This run uses the IHP SG13G2 PDK with a modified .lib file. The gates' delay, capacitance and power values were changed, so the results differ from those of the original IHP SG13G2. The other PDK files (.lef, .gds, wire RC) are unchanged.

$ cat config.mk
export PLATFORM = ihp-sg13g2
export DESIGN_NAME = memory_reader
export DESIGN_NICKNAME = d
export VERILOG_FILES = /design/src/rtl/memory_reader.sv
export SDC_FILE = /design/constraint.sdc
export NUM_CORES = 1
export LEC_CHECK = 0
export BUFFER_PORTS_ARGS = -buffer_cell sg13g2_buf_2
export CAP_MARGIN = 20
export CORE_UTILIZATION = 45
export CTS_CLUSTER_SIZE = 8
export DETAILED_ROUTE_END_ITERATION = 16
export GPL_TIMING_DRIVEN = 0
export LIB_FILES = /design/modified/sg13g2_stdcell_typ_1p20V_25C.lib
export PLACE_DENSITY = 0.69
export SLEW_MARGIN = 0
export SYNTH_ARGS = -nofsm -noshare
export SYNTH_HDL_FRONTEND = slang
export SYNTH_SLANG_ARGS = --single-unit
$ cat constraint.sdc
create_clock -name clk -period 1.1 [get_ports clk]
set_clock_uncertainty 0.1 [all_clocks]
set_input_delay 0.165 -clock clk [delete_from_list [all_inputs] [get_ports clk]]
set_output_delay 0.165 -clock clk [all_outputs]
set_load 0.005 [all_outputs]
$ cat src/rtl/memory_reader.sv
// Sequential read-out engine: scans every entry of the byte store in address
// order, streams each byte on a valid/ready port and accumulates a mod-2**WIDTH checksum.
module memory_reader #(
   parameter int DEPTH  = 4,
   parameter int ADDR_W = 2,
   parameter int WIDTH  = 8
) (
   input  logic              clk,
   input  logic              reset,
   input  logic              start,
   output logic [ADDR_W-1:0] mem_addr,
   input  logic [WIDTH-1:0]  mem_rdata,
   output logic [WIDTH-1:0]  out_data,
   output logic              out_valid,
   input  logic              out_ready,
   output logic              busy,
   output logic              done,
   output logic [WIDTH-1:0]  checksum,
   output logic [1:0]        state_dbg
);

   typedef enum logic [1:0] {IDLE, SET, SEND, DONE} state_t;

   state_t            state, state_nx;
   logic [ADDR_W-1:0] addr, addr_nx;
   logic [WIDTH-1:0]  data_q, data_nx;
   logic              valid_q, valid_nx;
   logic [WIDTH-1:0]  sum_q, sum_nx;

   localparam logic [ADDR_W-1:0] LAST_ADDR = ADDR_W'(DEPTH - 1);

   always_ff @(posedge clk) begin
      if (reset) begin
         state   <= IDLE;
         addr    <= '0;
         data_q  <= '0;
         valid_q <= 1'b0;
         sum_q   <= '0;
      end else begin
         state   <= state_nx;
         addr    <= addr_nx;
         data_q  <= data_nx;
         valid_q <= valid_nx;
         sum_q   <= sum_nx;
      end
   end

   // Output stream: a byte transfers on any rising edge where out_valid and
   // out_ready are both 1; out_valid never falls before that edge, and
   // out_data stays frozen while out_valid is high and out_ready is low.
   always_comb begin
      state_nx = state;
      addr_nx  = addr;
      data_nx  = data_q;
      valid_nx = valid_q;
      sum_nx   = sum_q;
      case (state)
         IDLE: begin
            addr_nx = '0;
            if (start) begin
               state_nx = SET;
               sum_nx   = '0;
            end
         end
         SET: begin
            // Address has been stable for a full cycle, so the read data is settled.
            data_nx  = mem_rdata;
            sum_nx   = sum_q + mem_rdata;
            valid_nx = 1'b1;
            state_nx = SEND;
         end
         SEND: begin
            if (out_ready) begin
               valid_nx = 1'b0;
               if (addr == LAST_ADDR) begin
                  state_nx = DONE;
               end else begin
                  addr_nx  = addr + 1'b1;
                  state_nx = SET;
               end
            end
         end
         DONE: begin
            addr_nx  = '0;
            state_nx = IDLE;
         end
         default: begin
            state_nx = IDLE;
            addr_nx  = '0;
            valid_nx = 1'b0;
         end
      endcase
   end

   assign mem_addr  = addr;
   assign out_data  = data_q;
   assign out_valid = valid_q;
   assign checksum  = sum_q;
   assign busy      = (state != IDLE);
   assign done      = (state == DONE);
   assign state_dbg = state;

endmodule

$ cat ihp-sg13g2_excerpts/config.mk
# Some lines of ihp-sg13g2/config.mk
# A value set with ?= is a default, which the design's own settings replace.
export DONT_USE_CELLS += \
sg13g2_lgcp_1 \
sg13g2_sighold \
sg13g2_slgcp_1 \
sg13g2_dfrbp_2
export MIN_ROUTING_LAYER    ?= Metal2
export MAX_ROUTING_LAYER    ?= Metal5
$ cat ihp-sg13g2_excerpts/tech.lef
# Some lines of ihp-sg13g2/lef/sg13g2_tech.lef
LAYER Metal2
  TYPE ROUTING ;
  DIRECTION VERTICAL ;
  PITCH 0.48 ;
  WIDTH 0.20 ;
END Metal2
LAYER Metal3
  TYPE ROUTING ;
  DIRECTION HORIZONTAL ;
  PITCH 0.42 ;
  WIDTH 0.20 ;
END Metal3
LAYER Metal4
  TYPE ROUTING ;
  DIRECTION VERTICAL ;
  PITCH 0.48 ;
  WIDTH 0.20 ;
END Metal4
LAYER Metal5
  TYPE ROUTING ;
  DIRECTION HORIZONTAL ;
  PITCH 0.42 ;
  WIDTH 0.20 ;
END Metal5
# Some lines of ihp-sg13g2/lef/sg13g2_stdcell.lef
SITE CoreSite
  CLASS CORE ;
  SIZE 0.48 BY 3.78 ;
END CoreSite
$ cat ihp-sg13g2_excerpts/setRC.tcl
# Some lines of ihp-sg13g2/setRC.tcl
# Resistance in kohm and capacitance in pF, per um of wire. Final timing uses extracted values instead.
set_layer_rc -layer Metal2 -resistance 2.53519E-03 -capacitance 1.69121E-04
set_layer_rc -layer Metal3 -resistance 1.54329E-03 -capacitance 1.82832E-04
set_layer_rc -layer Metal4 -resistance 6.31424E-04 -capacitance 1.66454E-04
set_layer_rc -layer Metal5 -resistance 6.84051E-04 -capacitance 8.57431E-05
set_wire_rc -signal -resistance 2.07259E-03 -capacitance 1.73072E-04
set_wire_rc -clock -resistance 2.48603E-03 -capacitance 1.44812E-04
$ cat ihp-sg13g2_excerpts/modified/cells.lib
/* Modified .lib (not the original IHP SG13G2 values) */
/* An excerpt, not the whole library; the values are the modified ones that the flow read. It holds,
   for a selection of cell families, the type with the most instances after synthesis. It also
   covers part of the worst setup path after synthesis. Delay tables are given for some arcs of that
   path, cut to the rows and columns near its slews and loads. Of an arc's conditions, only those
   that set its delay on the path are kept. The other tables are samples, cut to their first index
   points. Everything else is left out. */
/* /design/modified/sg13g2_stdcell_typ_1p20V_25C.lib (modified) */
library (sg13g2_stdcell_typ_1p20V_25C) {
  delay_model : table_lookup;
  capacitive_load_unit (1,pf);
  leakage_power_unit : "1pW";
  time_unit : "1ns";
  voltage_unit : "1V";
  nom_voltage : 1.2;
  power_lut_template (POWER_7x7ds1) {
    variable_1 : input_transition_time;
    variable_2 : total_output_net_capacitance;
  }
  lu_table_template (TIMING_DELAY_7x7ds1) {
    variable_1 : input_net_transition;
    variable_2 : total_output_net_capacitance;
  }
  power_lut_template (passive_POWER_7x1ds1) {
    variable_1 : input_transition_time;
  }
  cell (sg13g2_a21oi_1) {
    area : 9.072;
    cell_leakage_power : 95.0159;
    pin (Y) {
      direction : "output";
      function : "!((A1*A2)+B1)";
      internal_power () {
        related_pin : "B1";
        rise_power (POWER_7x7ds1) {
          index_1 ("0.0186, 0.0966");
          index_2 ("0.001, 0.0234");
          values ( \
            "0.00218273, 0.00261823", \
            "0.00212488, 0.00237601" \
          );
        }
      }
    }
    pin (A1) {
      direction : "input";
      capacitance : 0.0029235;
    }
    pin (A2) {
      direction : "input";
      capacitance : 0.00295801;
    }
    pin (B1) {
      direction : "input";
      capacitance : 0.00279194;
    }
  }
  cell (sg13g2_a221oi_1) {
    area : 14.5152;
    pin (Y) {
      direction : "output";
      function : "!((A1*A2)+(B1*B2)+C1)";
      timing () {
        related_pin : "A2";
        timing_sense : negative_unate;
        timing_type : combinational;
        when : "(A1 * B1 * !B2 * !C1)";
        cell_rise (TIMING_DELAY_7x7ds1) {
          index_1 ("0.0186, 0.0966, 0.174");
          index_2 ("0.001, 0.0234, 0.039");
          values ( \
            "0.131669, 0.35329, 0.505615", \
            "0.165266, 0.388281, 0.540836", \
            "0.188089, 0.414276, 0.567075" \
          );
        }
      }
    }
    pin (A1) {
      direction : "input";
      capacitance : 0.00287755;
    }
    pin (A2) {
      direction : "input";
      capacitance : 0.0029124;
    }
    pin (B1) {
      direction : "input";
      capacitance : 0.00283679;
    }
    pin (B2) {
      direction : "input";
      capacitance : 0.00292997;
    }
    pin (C1) {
      direction : "input";
      capacitance : 0.00277022;
    }
  }
  cell (sg13g2_a22oi_1) {
    area : 10.8486;
    pin (Y) {
      direction : "output";
      function : "!((A1*A2)+(B1*B2))";
      timing () {
        related_pin : "A2";
        timing_sense : negative_unate;
        timing_type : combinational;
        when : "(A1 * B1)";
        cell_fall (TIMING_DELAY_7x7ds1) {
          index_1 ("0.0186, 0.0966, 0.174");
          index_2 ("0.001, 0.0234, 0.039");
          values ( \
            "0.0537044, 0.159121, 0.230387", \
            "0.0872139, 0.200559, 0.272272", \
            "0.110011, 0.236812, 0.311147" \
          );
        }
      }
    }
    pin (A1) {
      direction : "input";
      capacitance : 0.0030105;
    }
    pin (A2) {
      direction : "input";
      capacitance : 0.00300282;
    }
    pin (B1) {
      direction : "input";
      capacitance : 0.00294673;
    }
    pin (B2) {
      direction : "input";
      capacitance : 0.00292493;
    }
  }
  cell (sg13g2_and2_1) {
    area : 9.072;
    cell_leakage_power : 53.6679;
    pin (X) {
      direction : "output";
      function : "(A*B)";
      timing () {
        related_pin : "A";
        timing_sense : positive_unate;
        timing_type : combinational;
        cell_rise (TIMING_DELAY_7x7ds1) {
          index_1 ("0.0186, 0.0966, 0.174");
          index_2 ("0.001, 0.0234");
          values ( \
            "0.0404415, 0.0824", \
            "0.0600772, 0.102629", \
            "0.0729627, 0.116019" \
          );
        }
      }
    }
    pin (A) {
      direction : "input";
      capacitance : 0.00223745;
    }
    pin (B) {
      direction : "input";
      capacitance : 0.00223179;
    }
  }
  cell (sg13g2_buf_1) {
    area : 7.2576;
    cell_leakage_power : 62.8807;
    pin (X) {
      direction : "output";
      function : "A";
      timing () {
        related_pin : "A";
        timing_sense : positive_unate;
        timing_type : combinational;
        cell_rise (TIMING_DELAY_7x7ds1) {
          index_1 ("0.0186, 0.0966, 0.174");
          index_2 ("0.001, 0.0234, 0.039");
          values ( \
            "0.0492039, 0.114162, 0.157302", \
            "0.0821446, 0.147736, 0.190946", \
            "0.10275, 0.169071, 0.2122" \
          );
        }
      }
    }
    pin (A) {
      direction : "input";
      capacitance : 0.00176544;
    }
  }
  cell (sg13g2_dfrbpq_1) {
    area : 48.9888;
    cell_leakage_power : 331.835;
    pin (Q) {
      direction : "output";
      function : "IQ";
      timing () {
        related_pin : "CLK";
        timing_sense : non_unate;
        timing_type : rising_edge;
        cell_rise (TIMING_DELAY_7x7ds1) {
          index_1 ("0.0186, 0.0966, 0.174");
          index_2 ("0.001, 0.0234, 0.039");
          values ( \
            "0.0984766, 0.13958, 0.166869", \
            "0.122146, 0.163612, 0.190974", \
            "0.138318, 0.179707, 0.207063" \
          );
        }
      }
    }
    pin (CLK) {
      direction : "input";
      capacitance : 0.00246502;
      internal_power () {
        rise_power (passive_POWER_7x1ds1) {
          index_1 ("0.0186, 0.0966");
          values ( \
            "0.00850604, 0.00820859" \
          );
        }
      }
    }
    pin (D) {
      direction : "input";
      capacitance : 0.00126346;
    }
    pin (RESET_B) {
      direction : "input";
      capacitance : 0.00452713;
    }
    ff (IQ,IQN) {
      clear : "RESET_B'";
      clocked_on : "CLK";
      next_state : "D";
    }
  }
  cell (sg13g2_inv_1) {
    area : 5.4432;
    cell_leakage_power : 42.2121;
    pin (Y) {
      direction : "output";
      function : "!(A)";
      timing () {
        related_pin : "A";
        timing_sense : negative_unate;
        timing_type : combinational;
        cell_rise (TIMING_DELAY_7x7ds1) {
          index_1 ("0.0186, 0.0966, 0.174");
          index_2 ("0.001, 0.0234, 0.039");
          values ( \
            "0.0154235, 0.0636727, 0.0961028", \
            "0.0298751, 0.0955342, 0.129256", \
            "0.0370945, 0.120773, 0.158428" \
          );
        }
      }
    }
    pin (A) {
      direction : "input";
      capacitance : 0.00286745;
    }
  }
  cell (sg13g2_nand2_1) {
    area : 7.2576;
    cell_leakage_power : 52.8096;
    pin (Y) {
      direction : "output";
      function : "!(A*B)";
      internal_power () {
        related_pin : "B";
        rise_power (POWER_7x7ds1) {
          index_1 ("0.0186, 0.0966, 0.174");
          index_2 ("0.001, 0.0234, 0.039");
          values ( \
            "0.00159206, 0.00171248, 0.00169234", \
            "0.00146756, 0.00160138, 0.00160562", \
            "0.00156251, 0.00155105, 0.00158133" \
          );
        }
      }
    }
    pin (A) {
      direction : "input";
      capacitance : 0.00239532;
    }
    pin (B) {
      direction : "input";
      capacitance : 0.00247184;
    }
  }
  cell (sg13g2_nand2b_1) {
    area : 9.072;
    pin (Y) {
      direction : "output";
      function : "!(!A_N*B)";
      timing () {
        related_pin : "A_N";
        timing_sense : positive_unate;
        timing_type : combinational;
        cell_fall (TIMING_DELAY_7x7ds1) {
          index_1 ("0.0186, 0.0966");
          index_2 ("0.001, 0.0234, 0.039");
          values ( \
            "0.0632768, 0.160273, 0.224993", \
            "0.0958067, 0.193402, 0.258277" \
          );
        }
      }
    }
    pin (A_N) {
      direction : "input";
      capacitance : 0.00186101;
    }
    pin (B) {
      direction : "input";
      capacitance : 0.00251106;
    }
  }
  cell (sg13g2_nor2_1) {
    area : 7.2576;
    cell_leakage_power : 65.5096;
    pin (Y) {
      direction : "output";
      function : "!(A+B)";
    }
    pin (A) {
      direction : "input";
      capacitance : 0.00231092;
    }
    pin (B) {
      direction : "input";
      capacitance : 0.00221849;
    }
  }
  cell (sg13g2_nor3_1) {
    area : 9.072;
    pin (Y) {
      direction : "output";
      function : "!(A+B+C)";
      timing () {
        related_pin : "C";
        timing_sense : negative_unate;
        timing_type : combinational;
        cell_rise (TIMING_DELAY_7x7ds1) {
          index_1 ("0.0186, 0.0966");
          index_2 ("0.001, 0.0234, 0.039");
          values ( \
            "0.038479, 0.179132, 0.274762", \
            "0.0559496, 0.199724, 0.295729" \
          );
        }
      }
    }
    pin (A) {
      direction : "input";
      capacitance : 0.00228834;
    }
    pin (B) {
      direction : "input";
      capacitance : 0.00229692;
    }
    pin (C) {
      direction : "input";
      capacitance : 0.00220306;
    }
  }
  cell (sg13g2_o21ai_1) {
    area : 9.072;
    cell_leakage_power : 87.3816;
    pin (Y) {
      direction : "output";
      function : "!((A1+A2)*B1)";
      timing () {
        related_pin : "A2";
        timing_sense : negative_unate;
        timing_type : combinational;
        cell_fall (TIMING_DELAY_7x7ds1) {
          index_1 ("0.0186, 0.0966");
          index_2 ("0.001, 0.0234");
          values ( \
            "0.0302782, 0.102928", \
            "0.0481755, 0.129931" \
          );
        }
      }
    }
    pin (A1) {
      direction : "input";
      capacitance : 0.00313554;
    }
    pin (A2) {
      direction : "input";
      capacitance : 0.00310676;
    }
    pin (B1) {
      direction : "input";
      capacitance : 0.00298496;
    }
  }
  cell (sg13g2_or4_1) {
    area : 14.5152;
    cell_leakage_power : 103.01;
    pin (X) {
      direction : "output";
      function : "(A+B+C+D)";
      timing () {
        related_pin : "A";
        timing_sense : positive_unate;
        timing_type : combinational;
        cell_rise (TIMING_DELAY_7x7ds1) {
          index_1 ("0.0186, 0.0966");
          index_2 ("0.001, 0.0234");
          values ( \
            "0.058093, 0.117984", \
            "0.0951418, 0.154901" \
          );
        }
      }
    }
    pin (A) {
      direction : "input";
      capacitance : 0.00235494;
    }
    pin (B) {
      direction : "input";
      capacitance : 0.00227241;
    }
    pin (C) {
      direction : "input";
      capacitance : 0.00224259;
    }
    pin (D) {
      direction : "input";
      capacitance : 0.00216788;
    }
  }
  cell (sg13g2_tiehi) {
    area : 7.2576;
    cell_leakage_power : 29.6137;
    pin (L_HI) {
      direction : "output";
      function : "1";
    }
  }
  cell (sg13g2_xor2_1) {
    area : 14.5152;
    cell_leakage_power : 138.613;
    pin (X) {
      direction : "output";
      function : "(A^B)";
      timing () {
        related_pin : "B";
        timing_sense : positive_unate;
        timing_type : combinational;
        when : "!A";
        cell_fall (TIMING_DELAY_7x7ds1) {
          index_1 ("0.0186, 0.0966");
          index_2 ("0.001, 0.0234");
          values ( \
            "0.0858224, 0.150389", \
            "0.118909, 0.185006" \
          );
        }
      }
    }
    pin (A) {
      direction : "input";
      capacitance : 0.00488348;
    }
    pin (B) {
      direction : "input";
      capacitance : 0.00436527;
    }
  }
}
The following results are with the modified .lib, not the original.
# The excerpt's cells in the synthesized netlist
# cell_type n total_area_um2
set synth_cell_usage {}
lappend synth_cell_usage {nand2_1 22 159.7}
lappend synth_cell_usage {dfrbpq_1 21 1028.8}
lappend synth_cell_usage {nor2_1 17 123.4}
lappend synth_cell_usage {a21oi_1 15 136.1}
lappend synth_cell_usage {o21ai_1 13 117.9}
lappend synth_cell_usage {nor3_1 10 90.7}
lappend synth_cell_usage {inv_1 8 43.5}
lappend synth_cell_usage {a22oi_1 5 54.2}
lappend synth_cell_usage {buf_1 5 36.3}
lappend synth_cell_usage {xor2_1 4 58.1}
lappend synth_cell_usage {and2_1 4 36.3}
lappend synth_cell_usage {or4_1 3 43.5}
lappend synth_cell_usage {nand2b_1 3 27.2}
lappend synth_cell_usage {a221oi_1 2 29.0}
lappend synth_cell_usage {tiehi 1 7.3}
lappend synth_cell_usage {{types not in the excerpt (14)} 30 326.6}
lappend synth_cell_usage {total 163 2318.6}

# Cell delays on the worst setup path before layout
# OpenSTA, ideal clock, no wires.
dict set report synth_launch {
  path_type {input port to flip-flop}
  port_arrival_ns 0.1650
}
# cell_type arc edge_in_out input_transition_ns load_cap_pF arc_delay_ns t_out_ns
set synth_arcs {}
lappend synth_arcs {a22oi_1 A2->Y rise->fall 0.0000 0.0096 0.0854 0.2504}
lappend synth_arcs {nor3_1 C->Y fall->rise 0.0934 0.0056 0.0845 0.3349}
lappend synth_arcs {o21ai_1 A2->Y rise->fall 0.0826 0.0072 0.0672 0.4020}
lappend synth_arcs {xor2_1 B->X fall->fall 0.0497 0.0042 0.1083 0.5104}
lappend synth_arcs {nand2b_1 A_N->Y fall->fall 0.0601 0.0029 0.0887 0.5991}
lappend synth_arcs {a221oi_1 A2->Y fall->rise 0.0345 0.0012 0.1410 0.7401}
dict set report synth_capture {
  arrival_ns 0.7401
  required_ns 0.9115
  slack_ns 0.1714
}

The following results are with the modified .lib, not the original.
==> results.md <==
- Switching share of total power: 21.7%
- Slowest CP cell: a221oi_1
- Pin count of the biggest net entering global routing: 9
- Well-tap cell count: 0
- Slew margin rel.: 92.8%
- Yosys reg bits: 21
- Placed Area: 0.00282 sq mm
- Port buffer count: 34
- Routed wire length: 5.40 mm
- CTS tree: done
- Number of buffers created by CTS: 5
- Worst Setup Start Kind: flip-flop
- Seq/Total Area, Yosys: 44.4%
- Peak supply drop: 4.66 mV
- Vias in the first global route: 1296
- Final slew viol count: 0
- Critical Path Sink Type: flip-flop
- Highest clock rate: 971 MHz
- Kind of critical path: reg2reg
- Final cell count without fillers: 238
- Max_cap viols: 0
- Sink Count: 21
- CP required: 1.09 ns
- Worst hold path class: in2reg
- Worst setup margin: 0.0702 ns
- Finished Core Util: 62.9%
- Reg power frac: 57.0%
- CTS Buffer Depth: 2
- Initial Util: 47.7%
- Power Dens Cells: 490 mW/mm^2
- Starting DRT DRC Count: 58
- Worst skew pair latency: 0.19 ns
- Reg clk slew, reported paths: 0.04 ns
- # setup viols final: 0
- Maximum fanout along the worst path: 4
- Arrival time of the worst setup path: 1.02 ns
- H-tree Lvls: 2
- DIE AREA: 0.0114 sq mm
- Vias per cell: 5.81
- Final instance area: 0.00306 sq mm
- Total Power: 1.50 mW
- Post-Syn Instances: 163
- Post-route minimum period: 1.03 ns
- Area Growth Syn to Fin: 31.9%
- Max incr delay on CP: 0.15 ns
- Die H: 107 um
- Top cell by count, worst path: o21ai_1
- Total GRT Usage: 6.63%
- Clk pwr share: 25.8%
- Post-Syn Area: 0.00232 sq mm
- Cell variety after synth: 29
- Layout cell share with drive strength beyond 1: 23.5%
- Final setup TNS: 0 ns
- Switching pwr: 0.325 mW
- Initial antenna violation count: 0
- Tcrit/Tclk final: 93.6%
- Ant. Diodes: 0
- Synthesized area per cell: 14.2 sq um
- Crit-path cells: a22oi_1 > buf_2 > o21ai_1 > o21ai_1 > xor2_1 > nand2b_1 > a221oi_1
- IO Count: 35
- First-pass GRT wire length: 8.19 mm
- # rows: 18
- Yosys Warn Count: 1
- Detail Route Antenna Nets: 0
- DR pass1 iterations: 4
- CP delay by family, top: compound AO/OA/AOI/OAI gates
- Pleak: 68.5 nW
- Dpl hpwl: 4.13 mm
- Vias: 1382
- Layout net count: 249
- GRT overflow: 0
- Average wire per standard cell: 22.7 um
- Max-fanout violation count: 0
- Internal power: 1.17 mW
- Post-Place Worst Slack: -0.251 ns
- Dpl cells: 224
- Placer Congestion: 0.490
- Core area: 0.00487 sq mm
- DRC viols: 0
- Worst-margin pin slew: 0.181 ns
- Post-cts hold buffer count: 0
- Critical path buffers and inverters: 1
- Die X-Extent: 107 um
- Comb pwr share: 17.2%
- Count of final hold-check violations: 0
- Hold_ws: 0.0553 ns
- Status: finished, final reports clean
- Root Buffer: buf_4
## power groups by stage
stage | sequential (mW) | clock [mW] | combinational (mW)
6_report | 0.854 | 0.386 | 0.257
5_1_grt | 0.857 | 0.439 | 0.287
4_1_cts | 0.853 | 0.401 | 0.239
3_5_place_dp | 0.864 | 0 | 0.222
3_3_place_gp | 0.861 | 0 | 0.207
2_1_floorplan | 0.861 | 0 | 0.115
## logic make-up (layout without fill, tap and decap cells)
kind of cell | after synthesis | after routing | synth area share (%)
xor+xnor | 5 | 5 | 3.13
simple gates | 82 | 82 | 31.1
flops | 21 | 21 | 44.4
buf+inv | 16 | 71 | 4.85
other cells | 1 | 21 | 0.313
compound gates | 38 | 38 | 16.2
## sequential cells by signal (all words and copies together) (netlist names)
register   flops
checksum       8
out_data       8
out_valid      1
mem_addr       2
state_dbg      2
## final timing paths
kind | from | end | slack, ns | cells past startpoint
setup / recovery | checksum[0] | checksum[3] | 0.07 | 7
hold / removal | start | state_dbg[0] | 0.06 | 3
setup reg to reg | checksum[0] | checksum[3] | 0.07 | 7
hold reg to reg | out_valid | out_valid | 0.10 | 2
## worst reg2reg max path, stage delays in order (launching register included)
cell and delay (ns):
dfrbpq_2 0.12, a22oi_1 0.07, buf_2 0.10, o21ai_1 0.10
o21ai_1 0.07, xor2_1 0.13, nand2b_1 0.11, a221oi_1 0.15
## metal layers
metal / up-vias / routed length (um) / GRT usage (%)
Metal1: 712 / - / -
Metal2: 601 / 2740 / 17.4
Metal3: 66 / 2240 / 9.71
Metal4: 3 / 386 / 0.428
Metal5: - / 26 / 0
## layout make-up
type | instances | area [sq um]
tie cells | 21 | 152
inverters | 8 | 43.5
flip-flops and latches | 21 | 1030
clock buffers | 5 | 72.6
multi-input cells | 125 | 1200
fillers | 282 | 1810
clock inverters | 3 | 16.3
repair buffers | 48 | 475
plain buffers | 7 | 68.9
## Yosys cell counts, drive strengths merged
cell type / number / area (sq um)
nand2: 22 / 160
dfrbpq: 21 / 1030
nor2: 17 / 123
a21oi: 15 / 136
o21ai: 13 / 118
nor3: 10 / 90.7
buf: 8 / 68.9
inv: 8 / 43.5
nand3: 8 / 72.6
a22oi: 5 / 54.2
and2: 4 / 36.3
nand4: 4 / 43.5
xor2: 4 / 58.1
a21o: 3 / 38.1
nand2b: 3 / 27.2
or4: 3 / 43.5
a221oi: 2 / 29.0
nor2b: 2 / 18.1
nor4: 2 / 21.8
or2: 2 / 18.1
or3: 2 / 27.2
and3: 1 / 12.7
and4: 1 / 14.5
nand3b: 1 / 12.7
tiehi: 1 / 7.26
xnor2: 1 / 14.5
## repair_timing
item                       CTS  global route
setup endpoints to repair   16            14
hold endpoints to repair     0             0
setup buffers                0             7
pin swaps                    0             8
resized for setup           12             9
## cell usage in the layout, fill, tap and decap left out, types with 8 or more instances in the layout
master,instances
a21oi_1,15
buf_1,11
buf_2,37
buf_4,9
dfrbpq_1,19
inv_1,11
nand2_1,22
nand3_1,8
nor2_1,17
nor3_1,9
o21ai_1,13
tiehi,21
No activity file was read; power rests on OpenSTA's default activity.
